[src/rtl/param_ram_pkg.sv]
// ---------------------------------------------------------------------------
// param_ram_pkg
// Shared types and helpers for the parameter RAM block.
//   state_t     : init sequencer state encoding (IDLE, INIT)
//   addr_width  : address width for a given word count, ceil(log2(depth)),
//                 never less than one bit
// ---------------------------------------------------------------------------
package param_ram_pkg;

   typedef enum logic {
      IDLE = 1'b0,
      INIT = 1'b1
   } state_t;

   function automatic int addr_width(input int depth);
      int w;
      w = 1;
      while ((1 << w) < depth) begin
         w = w + 1;
      end
      return w;
   endfunction

endpackage

[src/rtl/param_ram_init_seq.sv]
// ---------------------------------------------------------------------------
// param_ram_init_seq
// Init sequencer for param_ram. On an init request it walks every word index
// in ascending order, one per cycle, and supplies the preset value for that
// word. While busy is high the top writes init_data into word init_idx.
//
// Ports
//   clk        in   clock
//   rst        in   asynchronous active-high reset
//   init_req   in   start request, honoured only in IDLE
//   state      out  current sequencer state
//   busy       out  high for exactly DEPTH cycles per init sequence
//   init_idx   out  word index being preset this cycle
//   init_data  out  preset value, (INIT_BASE + init_idx) mod 2^DATA_W
//
// state | meaning
// ------+------------------------------------------------------------
// IDLE  | waiting; accesses allowed in the top, init_req starts INIT
// INIT  | presetting word init_idx; init_req ignored; leaves after DEPTH-1
// ---------------------------------------------------------------------------
module param_ram_init_seq
   import param_ram_pkg::*;
#(
   parameter  int DATA_W    = 4,
   parameter  int DEPTH     = 8,
   parameter  int INIT_BASE = 2,
   localparam int ADDR_W    = addr_width(DEPTH)
) (
   input  logic              clk,
   input  logic              rst,
   input  logic              init_req,
   output state_t            state,
   output logic              busy,
   output logic [ADDR_W-1:0] init_idx,
   output logic [DATA_W-1:0] init_data
);

   localparam logic [ADDR_W-1:0] LAST_IDX = ADDR_W'(DEPTH - 1);

   state_t            state_q;
   state_t            state_d;
   logic [ADDR_W-1:0] idx_q;
   logic [ADDR_W-1:0] idx_d;
   logic              last_word;

   assign last_word = (idx_q == LAST_IDX);

   always_ff @(posedge clk or posedge rst) begin
      if (rst) begin
         state_q <= IDLE;
         idx_q   <= '0;
      end else begin
         state_q <= state_d;
         idx_q   <= idx_d;
      end
   end

   always_comb begin
      state_d = state_q;
      idx_d   = idx_q;
      case (state_q)
         IDLE: begin
            if (init_req) begin
               state_d = INIT;
               idx_d   = '0;
            end
         end
         INIT: begin
            if (last_word) begin
               state_d = IDLE;
               idx_d   = '0;
            end else begin
               idx_d = idx_q + ADDR_W'(1);
            end
         end
         default: begin
            state_d = IDLE;
            idx_d   = '0;
         end
      endcase
   end

   assign state    = state_q;
   assign busy     = (state_q == INIT);
   assign init_idx = idx_q;

   // Summing in DATA_W bits gives the mod 2^DATA_W wrap directly.
   assign init_data = DATA_W'(INIT_BASE) + DATA_W'(idx_q);

endmodule

[src/rtl/param_ram.sv]
// ---------------------------------------------------------------------------
// param_ram
// Small single-port parameter RAM with bit-masked writes, registered reads,
// out-of-range detection and a hardware preset sequence.
//
// Ports
//   clk       in   clock, all state changes on the rising edge
//   rst       in   asynchronous active-high reset (memory is not cleared)
//   init_req  in   start a preset of every word
//   en        in   access strobe, one access per cycle
//   wr        in   1 = write, 0 = read
//   addr      in   word address
//   data_in   in   write data
//   wr_mask   in   per-bit write enable, 1 = bit updated
//   data_out  out  registered read data, held until the next valid read
//   rd_valid  out  one-cycle pulse with each new read result
//   busy      out  high while the preset sequence runs
//   addr_err  out  one-cycle pulse after an access to a word >= DEPTH
// ---------------------------------------------------------------------------
module param_ram
   import param_ram_pkg::*;
#(
   parameter  int DATA_W    = 4,
   parameter  int DEPTH     = 8,
   parameter  int INIT_BASE = 2,
   localparam int ADDR_W    = addr_width(DEPTH)
) (
   input  logic              clk,
   input  logic              rst,
   input  logic              init_req,
   input  logic              en,
   input  logic              wr,
   input  logic [ADDR_W-1:0] addr,
   input  logic [DATA_W-1:0] data_in,
   input  logic [DATA_W-1:0] wr_mask,
   output logic [DATA_W-1:0] data_out,
   output logic              rd_valid,
   output logic              busy,
   output logic              addr_err
);

   localparam logic [31:0] DEPTH_U = 32'(DEPTH);

   logic [DATA_W-1:0] mem [DEPTH];

   state_t            state;
   logic              seq_busy;
   logic [ADDR_W-1:0] init_idx;
   logic [DATA_W-1:0] init_data;

   logic              in_range;
   logic              acc_ok;
   logic              do_write;
   logic              do_read;
   logic              do_err;

   param_ram_init_seq #(
      .DATA_W    (DATA_W),
      .DEPTH     (DEPTH),
      .INIT_BASE (INIT_BASE)
   ) u_init_seq (
      .clk       (clk),
      .rst       (rst),
      .init_req  (init_req),
      .state     (state),
      .busy      (seq_busy),
      .init_idx  (init_idx),
      .init_data (init_data)
   );

   assign busy = seq_busy;

   // DEPTH need not be a power of two, so the address can overshoot the array.
   assign in_range = (32'(addr) < DEPTH_U);

   // An init request in IDLE takes priority and swallows a same-cycle access;
   // nothing is accepted while reset is held.
   assign acc_ok   = en && (state == IDLE) && !init_req && !rst;
   assign do_write = acc_ok &&  wr && in_range;
   assign do_read  = acc_ok && !wr && in_range;
   assign do_err   = acc_ok && !in_range;

   // Memory carries no reset so its contents survive rst and an aborted init.
   always_ff @(posedge clk) begin
      if (seq_busy) begin
         mem[init_idx] <= init_data;
      end else if (do_write) begin
         mem[addr] <= (mem[addr] & ~wr_mask) | (data_in & wr_mask);
      end
   end

   always_ff @(posedge clk or posedge rst) begin
      if (rst) begin
         data_out <= '0;
         rd_valid <= 1'b0;
         addr_err <= 1'b0;
      end else begin
         rd_valid <= do_read;
         addr_err <= do_err;
         if (do_read) begin
            data_out <= mem[addr];
         end
      end
   end

endmodule

[config.mk]
export PLATFORM = ihp-sg13g2
export DESIGN_NAME = param_ram
export DESIGN_NICKNAME = d
export VERILOG_FILES = /design/src/rtl/param_ram_pkg.sv /design/src/rtl/param_ram_init_seq.sv /design/src/rtl/param_ram.sv
export SDC_FILE = /design/constraint.sdc
export NUM_CORES = 1
export LEC_CHECK = 0
export BUFFER_PORTS_ARGS = -buffer_cell sg13g2_buf_2
export CORE_MARGIN = 17
export CORE_UTILIZATION = 31
export CTS_CLUSTER_DIAMETER = 40
export CTS_CLUSTER_SIZE = 7
export DETAILED_ROUTE_END_ITERATION = 6
export PLACE_DENSITY = 0.59
export SETUP_SLACK_MARGIN = 0.15
export SLEW_MARGIN = 0
export SYNTH_ARGS = -nofsm -noshare
export SYNTH_HDL_FRONTEND = slang
export SYNTH_SLANG_ARGS = --single-unit
export TNS_END_PERCENT = 20
[constraint.sdc]
create_clock -name clk -period 1.2 [get_ports clk]
set_clock_uncertainty 0.05 [all_clocks]
set_input_delay 0.3 -clock clk [delete_from_list [all_inputs] [get_ports clk]]
set_output_delay 0.3 -clock clk [all_outputs]
set_load 0.01 [all_outputs]
# Word-level counts from Yosys, hierarchy flattened
# Memory sizes are Yosys's and may differ from the RTL's.
# Index checks and enable logic that the tools add are counted.
[word_totals]
latch_bits = 0
ff_bits = 9
mem_bits_rw = 32
memories = 1
word_cells = 37
inputBits = 16
rom_bits = 0
[op_classes]
shifts = 0
n_mux = 14
n_mul = 0
reduce_logical = 9
magnitude_cmp = 0
bitwise_logic = 5
n_addsub = 2
div_mod_pow = 0
eq_ne = 2
[memory_table]
columns = ["name", "depth", "word_bits", "read_ports", "rd_ports_with_merged_regs", "write_ports", "line_no", "text"]
rows = [
  ["mem", 8, 4, 1, 0, 1, "param_ram.sv:44", "logic [DATA_W-1:0] mem [DEPTH];"],
]
[op_table]
columns = ["cell", "n"]
rows = [
  ["$mux W3", 3],
  ["$and A4 B4 Y4", 2],
  ["$mux W1", 8],
  ["$pmux W3 S2", 1],
  ["$logic_and A1 B1 Y1", 5],
  ["$add A2 B3 Y4 const A", 1],
  ["$mux W4", 1],
  ["$not A4 Y4", 1],
  ["$or A4 B4 Y4", 1],
  ["$reduce_or A4 Y1", 1],
  ["$add A3 B1 Y3 const B", 1],
  ["$eq A3 B3 Y1 const B", 1],
  ["$logic_not A1 Y1", 3],
  ["$ne A2 B2 Y1 const B", 1],
  ["$pmux W1 S2", 1],
  ["$not A1 Y1", 1],
]

# Longest topological paths before layout
# Gate-level depths: netlist of the first run.
[depth]
ltp_word = 10
depth_mapped = 7
ltp_nobuf = 5

# By module
# A second synthesis of the first run with hierarchy kept.
[unflattened]
cells_unflattened = 225
area_unflattened_um2 = 4220.3
[modules_own_cells]
columns = ["module", "seq_area_each_um2", "n_inst", "area_each_um2", "cells_each"]
rows = [
  ["param_ram", 1812.6, 1, 3855.6, 202],
  ["param_ram_init_seq", 196.0, 1, 364.7, 23],
]

# Least setup slack after synthesis of the first run
# Ideal clock, no wire load.
[synth_path]
kind = "input to register"
start = "input port init_req"
end = "memory mem[6][1]"
setup_ns = 0.122
n_path_buf = 1
cell_stages = 6
arrival_time_ns = 1.097
setup_slack_ns = -0.069
path_cell_list = "nor2_2 and3_1 buf_8 nand2_2 o21ai_1 mux2_1"
[synth_via]
elab_chain_cells = 9
[synth_lines]
columns = ["element", "line_no", "text"]
rows = [
  ["start, declared", "param_ram.sv:30", "input logic init_req,"],
  ["$logic_not A1 Y1 (*)", "param_ram.sv:78", "assign acc_ok = en && (state == IDLE) && !init_req && !rst;"],
  ["$logic_and A1 B1 Y1 (*) (2 in a row)", "param_ram.sv:78", ""],
  ["$logic_and A1 B1 Y1 (*)", "param_ram.sv:79", "assign do_write = acc_ok && wr && in_range;"],
  ["$mux W1 (*)", "param_ram.sv:87", "end else if (do_write) begin"],
  ["$mux W1 (*)", "param_ram.sv:85", "if (seq_busy) begin"],
  ["$mux W1 (implied by the code) (*)", "param_ram.sv:88", "mem[addr] <= (mem[addr] & ~wr_mask) | (data_in & wr_mask);"],
  ["$reduce_or A4 Y1 (no source line)", "-", ""],
  ["$mux W4 (no source line), or another cell as far along", "-", ""],
  ["end, declared", "param_ram.sv:44", ""],
]
# Every way passes the cells marked *; elsewhere a longest branch is shown, timed or not.

# Final worst setup path of the first run
[layout_path]
start = "register u_init_seq.state_q, in the netlist u_init_seq.busy"
end = "memory mem[6][0]"
[layout_via]
elab_chain_cells = 10
[layout_lines]
columns = ["element", "line_no", "text"]
rows = [
  ["start, declared", "param_ram_init_seq.sv:40", "state_t state_q;"],
  ["start signal, assigned", "param_ram_init_seq.sv:53", "state_q <= state_d;"],
  ["$not A1 Y1", "param_ram.sv:78", ""],
  ["$logic_and A1 B1 Y1 (3 in a row)", "param_ram.sv:78", ""],
  ["$logic_and A1 B1 Y1", "param_ram.sv:79", ""],
  ["$mux W1", "param_ram.sv:87", ""],
  ["$mux W1", "param_ram.sv:85", ""],
  ["$mux W1 (implied by the code)", "param_ram.sv:88", ""],
  ["$reduce_or A4 Y1 (no source line)", "-", ""],
  ["$mux W4 (no source line), or another cell as far along", "-", ""],
]
# Parallel ways exist; a longest one is shown, timed or not.

==> impl_metrics.csv, run 1 <==
group,metric,value,unit
detailed_routing,drtIter0Drc,80,
placement,portBuffers,21,
clock_tree,cts_sinks,41,
timing,drv_fanout,0,
clock_tree,cts_tree,"built",
logic_synthesis,synthMuxAreaShare,28.5,%
logic_synthesis,yosys_warnings,1,
floorplanning,taps,0,
detailed_routing,drt-total-wl,6600,µm
placement,place.gp.congestion,0.465,
logic_synthesis,synth_top_area_share,52.2,%
logic_synthesis,synth_compound_area_share,3.30,%
detailed_routing,drc,0,
floorplanning,rows,28,
final_layout,drive_above_1_share,23.6,%
timing,slew_violations,0,
pwr,power.share.clock,11.7,%
detailed_routing,routedWlPerCell,23.9,µm
logic_synthesis,synth_xor_area_share,0,%
detailed_routing,vias_per_cell,5.39,
pwr,p_leak,463,nW
timing,worst_pin_slew,168,ps
worst_hold_path,hold_class,"flip-flop to flip-flop",
global_route,antenna_found_initial,0,
pwr,power.density,1100,nW/µm²
clock_tree,numCtsBuffers,9,
floorplanning,die-area,21200,µm²
clock_tree,root_buffer,"buf_4",
global_route,globalRoute.totalOverflow,0,
pwr,combPwrFrac,33.7,%
logic_synthesis,synth_area,3850,µm²
logic_synthesis,synth_ff_type,"dfrbpq_1",
final_layout,area_growth,27.3,%
pwr,finalPower,5.38,mW
job,max_cap_viol_count,0,
logic_synthesis,ys_ff_latch,41,
timing,period_share,94.6,%
detailed_routing,wl_metal2,3450,µm
pwr,switching_share,23.3,%
logic_synthesis,synth_cells,172,
logic_synthesis,synthSimpleGateAreaFrac,11.0,%
pwr,internal_power,4.13,mW
detailed_routing,first_pass_iters,4,
detailed_routing,vias,1487,
global_route,grtUsageTotal,4.42,%
outcome,status,"finished, final reports clean",
logic_synthesis,ys_seq_area_share,52.2,%
timing,rsz0062_at_grt,"true",
global_route,grt_pass1_wl,10100,µm
worst_setup_path,critPathCaptureType,"flip-flop",
floorplanning,die_y,145,µm
detailed_routing,detail-route-antenna-nets,0,
placement,post-dp-hpwl,4900,µm
timing,hold_violations,0,
pwr,net-switching-power,1.25,mW
floorplanning,ios,23,
timing,slew_headroom,93.3,%
clock_tree,ctsHoldBuffers,0,
logic_synthesis,synth_cell_types,28,
timing,period_minus_slack,1130,ps
final_layout,nNetsFinal,287,
global_route,grt_max_degree,9,
floorplanning,start_util,32.8,%
clock_tree,cts.path.max_buffers,2,
floorplanning,core,11700,µm²
logic_synthesis,ys_top_cells_by_area,"dfrbpq_1, mux2_1, mux4_1",
pwr,ir_drop,0.00556,V
worst_setup_path,cp_max_fo,5,
timing,max_freq,0.881,GHz
clock_tree,clk_pin_slew,40,ps
worst_setup_path,startpoint_type,"flip-flop",
global_route,grt_pass1_vias,1633,
clock_tree,cts_htree_levels,3,
logic_synthesis,yosys.area.top_type,"dfrbpq_1",
worst_setup_path,cp.required,1270,ps
clock_tree,clock_latency,240,ps
final_layout,diodes,0,
timing,setup_violations,0,
pwr,seqPwrFrac,54.7,%
detailed_routing,route.metal4.wl,49,µm
worst_setup_path,crit_type,"flip-flop to flip-flop",
floorplanning,die_w,145,µm
timing,holdWs,269,ps
detailed_routing,wl_metal3,3100,µm
worst_setup_path,critPathArrivalTime,1200,ps
logic_synthesis,synth_area_per_cell,22.4,µm²
logic_synthesis,synth_comb_area_leader,"multiplexers",
==> repair_timing <==
| item | 4_1_cts | 5_1_grt |
|---|---|---|
| endpoints found under the setup margin | 33 | 36 |
| gates resized for setup | 11 | 6 |
| pin swaps | 7 | 3 |
| setup buffers | 5 | 3 |
==> cells in the final DEF, fill, tap and decap left out, drive strengths merged, types with 5 or more instances in the layout <==
cell type,count
dfrbpq,41
tiehi,32
o21ai,6
nor3,7
nand3,5
nand2,12
mux2,52
inv,11
buf,76
nor2,8
==> flip-flops by register name, summed over array words and instances (netlist names) <==
name	count
rd_valid	1
u_init_seq.busy	1
data_out	4
u_init_seq.init_idx	3
mem	32
==> critical path: stages (launching register included) <==
cell	delay (ps)
dfrbpq_2	190
nor2_2	60
and3_2	190
nand2_2	70
o21ai_1	150
buf_2	150
mux2_1	170
==> power groups by stage <==
stage	sequential (mW)	clock (mW)	combinational (mW)
2_1_floorplan	2.91	0	1.14
5_1_grt	3.00	0.705	1.98
3_3_place_gp	2.96	0	1.70
6_report	2.94	0.628	1.81
3_5_place_dp	2.97	0	1.70
4_1_cts	2.94	0.643	1.81
==> cell usage after synthesis, drive strengths merged, types with 2 or more instances <==
| library cell | count |
|---|---|
| nand3b | 2 |
| nand2 | 12 |
| dfrbpq | 41 |
| buf | 10 |
| and2 | 4 |
| inv | 4 |
| nor2b | 4 |
| a22oi | 3 |
| mux2 | 52 |
| nor2 | 8 |
| nor3 | 7 |
| mux4 | 4 |
| o21ai | 6 |
| a21oi | 3 |
| nand2b | 2 |
| nand3 | 5 |
==> layer usage <==
metal	share of wire [%]	track usage, %
Metal2	52	10.1
Metal4	0.74	0
Metal3	47	7.84
Metal5	0	0
==> layout make-up <==
type / count / area (µm²)
inverter: 4 / 21.8
clock buffer: 9 / 131
fill: 690 / 6830
clock inverter: 7 / 38.1
timing repair buffer: 67 / 775
multi-input combinational: 115 / 1690
sequential: 41 / 2010
tie: 33 / 240
==> metrics by stage <==
| stage | instances | area (µm²) | setup WS, ps | setup TNS (ps) | utilization, % |
|---|---|---|---|---|---|
| after floorplan | 203 | 4080 | -62.6 | -1200 | - |
| after global placement | 252 | 4520 | -273 | -8260 | 38.5 |
| after detailed placement | 252 | 4520 | -313 | -8900 | 38.5 |
| after CTS | 273 | 4850 | 59.6 | 0 | 41.4 |
| after global routing | 276 | 4900 | 1.47 | 0 | 41.8 |
| final | 276 | 4900 | 65.1 | 0 | 41.8 |
==> final timing paths <==
| check | from | end | slack [ps] | depth (start not counted) |
|---|---|---|---|---|
| max reg2reg | u_init_seq.busy$_DFF_PP0_ | mem[6][0]$_DFFE_PP_ | 70 | 6 |
| max | u_init_seq.busy$_DFF_PP0_ | mem[6][0]$_DFFE_PP_ | 70 | 6 |
| min reg2reg | data_out[1]$_DFFE_PP0P_ | data_out[1]$_DFFE_PP0P_ | 270 | 1 |
| max in group asynchronous | rst | u_init_seq.init_idx[0]$_DFFE_PP0P_ | 570 | 4 |
| min in group asynchronous | rst | data_out[0]$_DFFE_PP0P_ | 380 | 3 |
| min | data_out[1]$_DFFE_PP0P_ | data_out[1]$_DFFE_PP0P_ | 270 | 1 |
==> cell families (layout without fill, tap and decap cells) <==
group | Yosys count | after routing
other cells | 2 | 33
simple gates | 46 | 46
flops | 41 | 41
mux | 56 | 56
buf+inv | 14 | 87
compound gates | 13 | 13
Power figures use the tool's default switching activity.
==> run 2: changes to the inputs <==
- PLACE_DENSITY: 0.59 -> 0.57
- SETUP_SLACK_MARGIN: 0.15 -> default
- clock period: 1.2 -> 1.3 ns (I/O delays scaled with it)
==> run 2 against run 1 <==
  * Core utilization shrank 1.8 points
  * Final cell count is 4.7% lower
  * Die area unchanged
  * Final area decreased by 4.2%
  * Worst setup slack improved by 14 ps
  * Critical path type is now input port to flip-flop
  * Critical endpoint is now mem[2][2]$_DFFE_PP_
  * Highest routed layer unchanged
==> impl_metrics.csv, run 2 (same netlist as run 1, synthesis figures left out) <==
group,metric,value,unit
outcome,status,"finished, final reports clean",
global_route,grtUsageTotal,4.45,%
final_layout,layout_common_cells,"mux2_1, dfrbpq_1, tiehi",
placement,portBuffers,21,
floorplanning,die_w,145,µm
floorplanning,rows,28,
worst_setup_path,slowest_delay,200,ps
worst_hold_path,hold_class,"flip-flop to flip-flop",
global_route,grt_pass1_vias,1592,
timing,slew_violations,0,
worst_setup_path,cp_slowest_cell,"mux4_1",
final_layout,largest_register_ffs,32,
detailed_routing,route.metal4.wl,130,µm
clock_tree,numCtsBuffers,9,
final_layout,diodes,0,
job,max_cap_viol_count,0,
worst_setup_path,cp.required,1370,ps
worst_setup_path,r2r_slack,120,ps
final_layout,final_common_cell,"mux2_1",
worst_setup_path,critPathCaptureType,"flip-flop",
global_route,grt_pass1_wl,10200,µm
floorplanning,die_y,145,µm
clock_tree,root_buffer,"buf_4",
pwr,net-switching-power,1.13,mW
worst_setup_path,cp_common_cell,"mux2_1",
timing,drv_fanout,0,
pwr,switching_share,23.2,%
timing,rsz0062_at_grt,"false",
global_route,grt_max_degree,9,
clock_tree,cts_htree_levels,3,
clock_tree,clk_pin_slew,50,ps
clock_tree,cts.path.max_buffers,2,
timing,holdWs,270,ps
detailed_routing,detail-route-antenna-nets,0,
final_layout,layout.cells.non_filler,263,
final_layout,drive_above_1_share,20.9,%
clock_tree,clock_latency,230,ps
pwr,power.share.clock,11.9,%
timing,slew_headroom,89.8,%
detailed_routing,drt-total-wl,6490,µm
placement,dp.cells,247,
worst_setup_path,crit_path_cell_trace,"buf_4 -> buf_2 -> mux2_1 -> mux4_1 -> nor3_1 -> nor3_2 -> mux2_1",
detailed_routing,routedWlPerCell,24.7,µm
pwr,p_leak,469,nW
timing,worst_pin_slew,256,ps
pwr,power.density,1040,nW/µm²
floorplanning,start_util,32.8,%
worst_hold_path,holdPathEnd,"mem[2][0]$_DFFE_PP_",
pwr,seqPwrFrac,55.7,%
clock_tree,cts_sinks,41,
clock_tree,cts_tree,"built",
worst_setup_path,timing.rr.end,"mem[3][2]$_DFFE_PP_",
worst_setup_path,critPathArrivalTime,1290,ps
worst_setup_path,r2r_start,"u_init_seq.busy$_DFF_PP0_",
worst_hold_path,hold_depth,1,
floorplanning,ios,23,
detailed_routing,drc,0,
detailed_routing,wl_metal3,3180,µm
worst_setup_path,crit_type,"input port to flip-flop",
global_route,globalRoute.totalOverflow,0,
timing,setup_ws,79.0,ps
placement,place.gp.congestion,0.471,
final_layout,area_growth,21.9,%
detailed_routing,vias,1413,
detailed_routing,first_pass_iters,4,
pwr,ir_drop,0.0104,V
timing,setup_violations,0,
clock_tree,cts_setup_buffers,0,
worst_setup_path,startpoint_type,"input port",
detailed_routing,wl_metal2,3190,µm
worst_setup_path,cp_max_fo,8,
floorplanning,die-area,21200,µm²
detailed_routing,vias_per_cell,5.37,
worst_hold_path,min_from,"mem[2][0]$_DFFE_PP_",
final_layout,nNetsFinal,274,
timing,period_share,93.9,%
placement,pre_cts_ws,-247,ps
timing,max_freq,0.819,GHz
floorplanning,core,11700,µm²
detailed_routing,drtIter0Drc,49,
timing,period_minus_slack,1220,ps
timing,hold_violations,0,
placement,post-dp-hpwl,4920,µm
pwr,combPwrFrac,32.4,%
floorplanning,taps,0,
global_route,antenna_found_initial,0,
final_layout,largest_register,"mem",
worst_setup_path,reg2regPathDepth,6,
pwr,internal_power,3.74,mW
[run 2: cell types whose count changed in the layout (fill, tap and decap cells not counted)]
cell,change
buf_1,-10
buf_2,-4
nor3_1,+4
nor3_2,-4
buf_16,-3
buf_4,+2
buf_8,+2
dfrbpq_1,+1
dfrbpq_2,-1
nor2_1,+1
nor2_2,-1
nor2b_1,+1
nor2b_2,-1
[run 2: final cells by class]
class	instances	area [µm²]
Fill cell	709	7040
Clock inverter	7	38.1
Timing Repair Buffer	54	606
Sequential cell	41	2010
Tie cell	33	240
Clock buffer	9	131
Inverter	4	21.8
Multi-Input combinational cell	115	1650
[run 2: worst max path at each step]
| stage | startpoint | endpoint | slack (ps) |
|---|---|---|---|
| 2_1_floorplan | init_req | mem[6][1]$_DFFE_PP_ | 6 |
| 5_1_grt | u_init_seq.busy$_DFF_PP0_ | mem[3][2]$_DFFE_PP_ | 7 |
| 3_3_place_gp | addr[2] | mem[2][3]$_DFFE_PP_ | -230 |
| 6_report | addr[2] | mem[2][2]$_DFFE_PP_ | 80 |
| 3_5_place_dp | addr[2] | mem[2][2]$_DFFE_PP_ | -250 |
| 4_1_cts | addr[2] | mem[0][3]$_DFFE_PP_ | 10 |
[run 2: what timing repair did]
action | in CTS | in global routing
hold buffers | 0 | 0
gates resized for setup | 1 | 5
pin swaps | 1 | 3
endpoints found under the setup margin | 5 | 19
[run 2: layer usage]
metal,global-route usage (%),part of all wire [%]
Metal2,10.5,49
Metal3,7.64,49
Metal4,0,2.0
Metal5,0,0
[run 2: through the flow]
step | area (µm²) | util, % | setup TNS (ps) | total power, mW
2_1_floorplan | 4080 | - | 0 | 3.74
3_3_place_gp | 4500 | 38.3 | -6010 | 4.32
3_5_place_dp | 4500 | 38.3 | -6620 | 4.32
4_1_cts | 4670 | 39.8 | 0 | 4.91
5_1_grt | 4690 | 40.0 | 0 | 5.16
6_report | 4690 | 40.0 | 0 | 4.87
[run 2: power groups by stage]
stage	Combinational, mW	Sequential (mW)	Clock, mW
after floorplan	1.06	2.69	0
after global placement	1.57	2.74	0
after detailed placement	1.57	2.75	0
after CTS	1.59	2.72	0.598
after global routing	1.74	2.77	0.655
final	1.58	2.71	0.579
[run 2: worst max-delay path, delay by kind of cell]
kind                   cells  cell delay (ps)
AND/OR/NAND/NOR            2              240
multiplexers               3              490
buffers and inverters      2              220
==> run 3: changes to the inputs <==
- PLACE_DENSITY: 0.57 -> default
- PLACE_DENSITY_LB_ADDON: default -> 0.25
==> run 3 against run 2 <==
  * Clock-buffer cell count stayed put
  * Register-to-register slack is essentially flat
  * Maximum frequency shrank 2.8%
  * Core utilization about the same
  * Sequential share of layout area hardly changed
  * Global-route usage down 0.14 points
  * Non-clock buffer count grew 3
  * Critical path type unchanged
  * Largest cell class unchanged
==> impl_metrics.csv, run 3 (same netlist as run 1, synthesis figures left out) <==
group,metric,value,unit
worst_setup_path,cp.required,1370,ps
timing,rsz0062_at_grt,"false",
final_layout,layout_common_cells,"mux2_1, dfrbpq_1, tiehi",
timing,setup_violations,0,
global_route,grt_max_degree,9,
global_route,busiest_layer,"Metal2",
worst_setup_path,critPathCaptureType,"flip-flop",
detailed_routing,first_pass_iters,4,
floorplanning,die_w,145,µm
timing,hold_violations,0,
clock_tree,cts_sinks,41,
detailed_routing,drt-total-wl,6360,µm
final_layout,area_growth,21.9,%
clock_tree,clock_latency,230,ps
global_route,globalRoute.totalOverflow,0,
worst_setup_path,startpoint_type,"input port",
global_route,grt_util_metal2,9.89,%
timing,slew_headroom,91.6,%
global_route,metal4_usage,0,%
timing,period_minus_slack,1260,ps
final_layout,drive_above_1_share,20.7,%
pwr,ir_drop,0.00584,V
floorplanning,start_util,32.8,%
final_layout,largest_register,"mem",
floorplanning,die_y,145,µm
worst_setup_path,cp_max_fo,8,
clock_tree,root_buffer,"buf_4",
placement,post-dp-hpwl,4930,µm
detailed_routing,detail-route-antenna-nets,0,
pwr,seqPwrFrac,55.8,%
final_layout,largest_register_ffs,32,
timing,holdWs,268,ps
detailed_routing,routedWlPerCell,23.9,µm
worst_hold_path,min_from,"data_out[1]$_DFFE_PP0P_",
worst_setup_path,timing.rr.end,"mem[6][1]$_DFFE_PP_",
placement,portBuffers,21,
clock_tree,ctsHoldBuffers,0,
detailed_routing,vias,1424,
pwr,p_leak,465,nW
floorplanning,taps,0,
timing,worst_pin_slew,211,ps
detailed_routing,drtIter0Drc,68,
floorplanning,die-area,21200,µm²
floorplanning,ios,23,
detailed_routing,drc,0,
worst_setup_path,reg2regPathDepth,6,
final_layout,diodes,0,
global_route,grt_pass1_vias,1562,
job,max_cap_viol_count,0,
worst_setup_path,crit_type,"input port to flip-flop",
clock_tree,cts_htree_levels,3,
timing,slew_violations,0,
pwr,switching_share,23.1,%
pwr,combPwrFrac,32.2,%
pwr,power.density,1040,nW/µm²
detailed_routing,wl_metal3,3110,µm
pwr,power.share.clock,12.0,%
global_route,grtUsageTotal,4.31,%
timing,period_share,96.6,%
pwr,net-switching-power,1.12,mW
detailed_routing,vias_per_cell,5.35,
floorplanning,core,11700,µm²
detailed_routing,route.metal4.wl,81,µm
worst_setup_path,r2r_slack,110,ps
worst_hold_path,hold_depth,1,
worst_hold_path,hold_class,"flip-flop to flip-flop",
floorplanning,rows,28,
worst_setup_path,r2r_start,"u_init_seq.busy$_DFF_PP0_",
global_route,antenna_found_initial,0,
detailed_routing,wl_metal2,3170,µm
worst_hold_path,holdPathEnd,"data_out[1]$_DFFE_PP0P_",
clock_tree,cts.path.max_buffers,2,
final_layout,final_common_cell,"mux2_1",
pwr,internal_power,3.74,mW
timing,max_freq,0.796,GHz
worst_setup_path,critPathArrivalTime,1320,ps
final_layout,final_design_area_no_fill,4690,µm²
clock_tree,numCtsBuffers,9,
outcome,status,"finished, final reports clean",
placement,place.gp.congestion,0.459,
clock_tree,cts_tree,"built",
final_layout,nNetsFinal,277,
global_route,metal3_usage,7.59,%
timing,drv_fanout,0,
clock_tree,clk_pin_slew,50,ps
global_route,grt_pass1_wl,9890,µm
placement,dpl_cell_area,4480,µm²
-- run 3: metrics by stage --
step	worst slack (ps)	utilization (%)	cells	TNS (ps)	power (mW)
3_5_place_dp	-234	38.2	249	-5970	4.27
4_1_cts	12.1	39.6	265	0	4.86
3_3_place_gp	-243	38.2	249	-5620	4.28
6_report	43.8	40.0	266	0	4.86
5_1_grt	15.8	40.0	266	0	5.15
2_1_floorplan	5.51	-	203	0	3.74
-- run 3: power by group through the flow --
stage	combinational (mW)	clock, mW	sequential, mW
floorplan	1.06	0	2.69
global placement	1.53	0	2.75
detailed placement	1.52	0	2.74
CTS	1.54	0.599	2.72
global route	1.73	0.652	2.77
finish	1.57	0.581	2.71
-- run 3: metal layers --
| layer | share of wire, % | vias up |
|---|---|---|
| Metal5 | 0 | - |
| Metal4 | 1.3 | 0 |
| Metal1 | - | 795 |
| Metal3 | 49 | 11 |
| Metal2 | 50 | 618 |
-- run 3: timing repair --
item | CTS | global route
resized for setup | 0 | 2
setup buffers | 0 | 1
endpoints found under the setup margin | 0 | 8
-- run 3: critical path: stages --
cell and delay (ps):
buf_4 110, buf_1 100, mux2_1 170, mux4_1 220, nor3_1 130, nor3_2 70
buf_8 90, mux2_1 110
-- run 3: layout make-up --
class	instances	area, µm²
clock buffer	9	131
inverter	4	21.8
sequential	41	2010
clock inverter	7	38.1
tie	33	240
timing repair buffer	57	608
fill	731	7040
multi-input combinational	115	1650
-- run 3: worst max-delay path by stage --
stage                              startpoint                   to  slack, ps  depth (start not counted)
detailed placement                    addr[2]  mem[3][2]$_DFFE_PP_       -230                          7
global route        u_init_seq.busy$_DFF_PP0_  mem[6][1]$_DFFE_PP_         20                          6
floorplan                            init_req  mem[6][1]$_DFFE_PP_          6                          6
finish                                addr[2]  mem[0][2]$_DFFE_PP_         40                          8
CTS                                   addr[2]  mem[5][2]$_DFFE_PP_         10                          7
global placement                      addr[2]  mem[4][2]$_DFFE_PP_       -240                          7
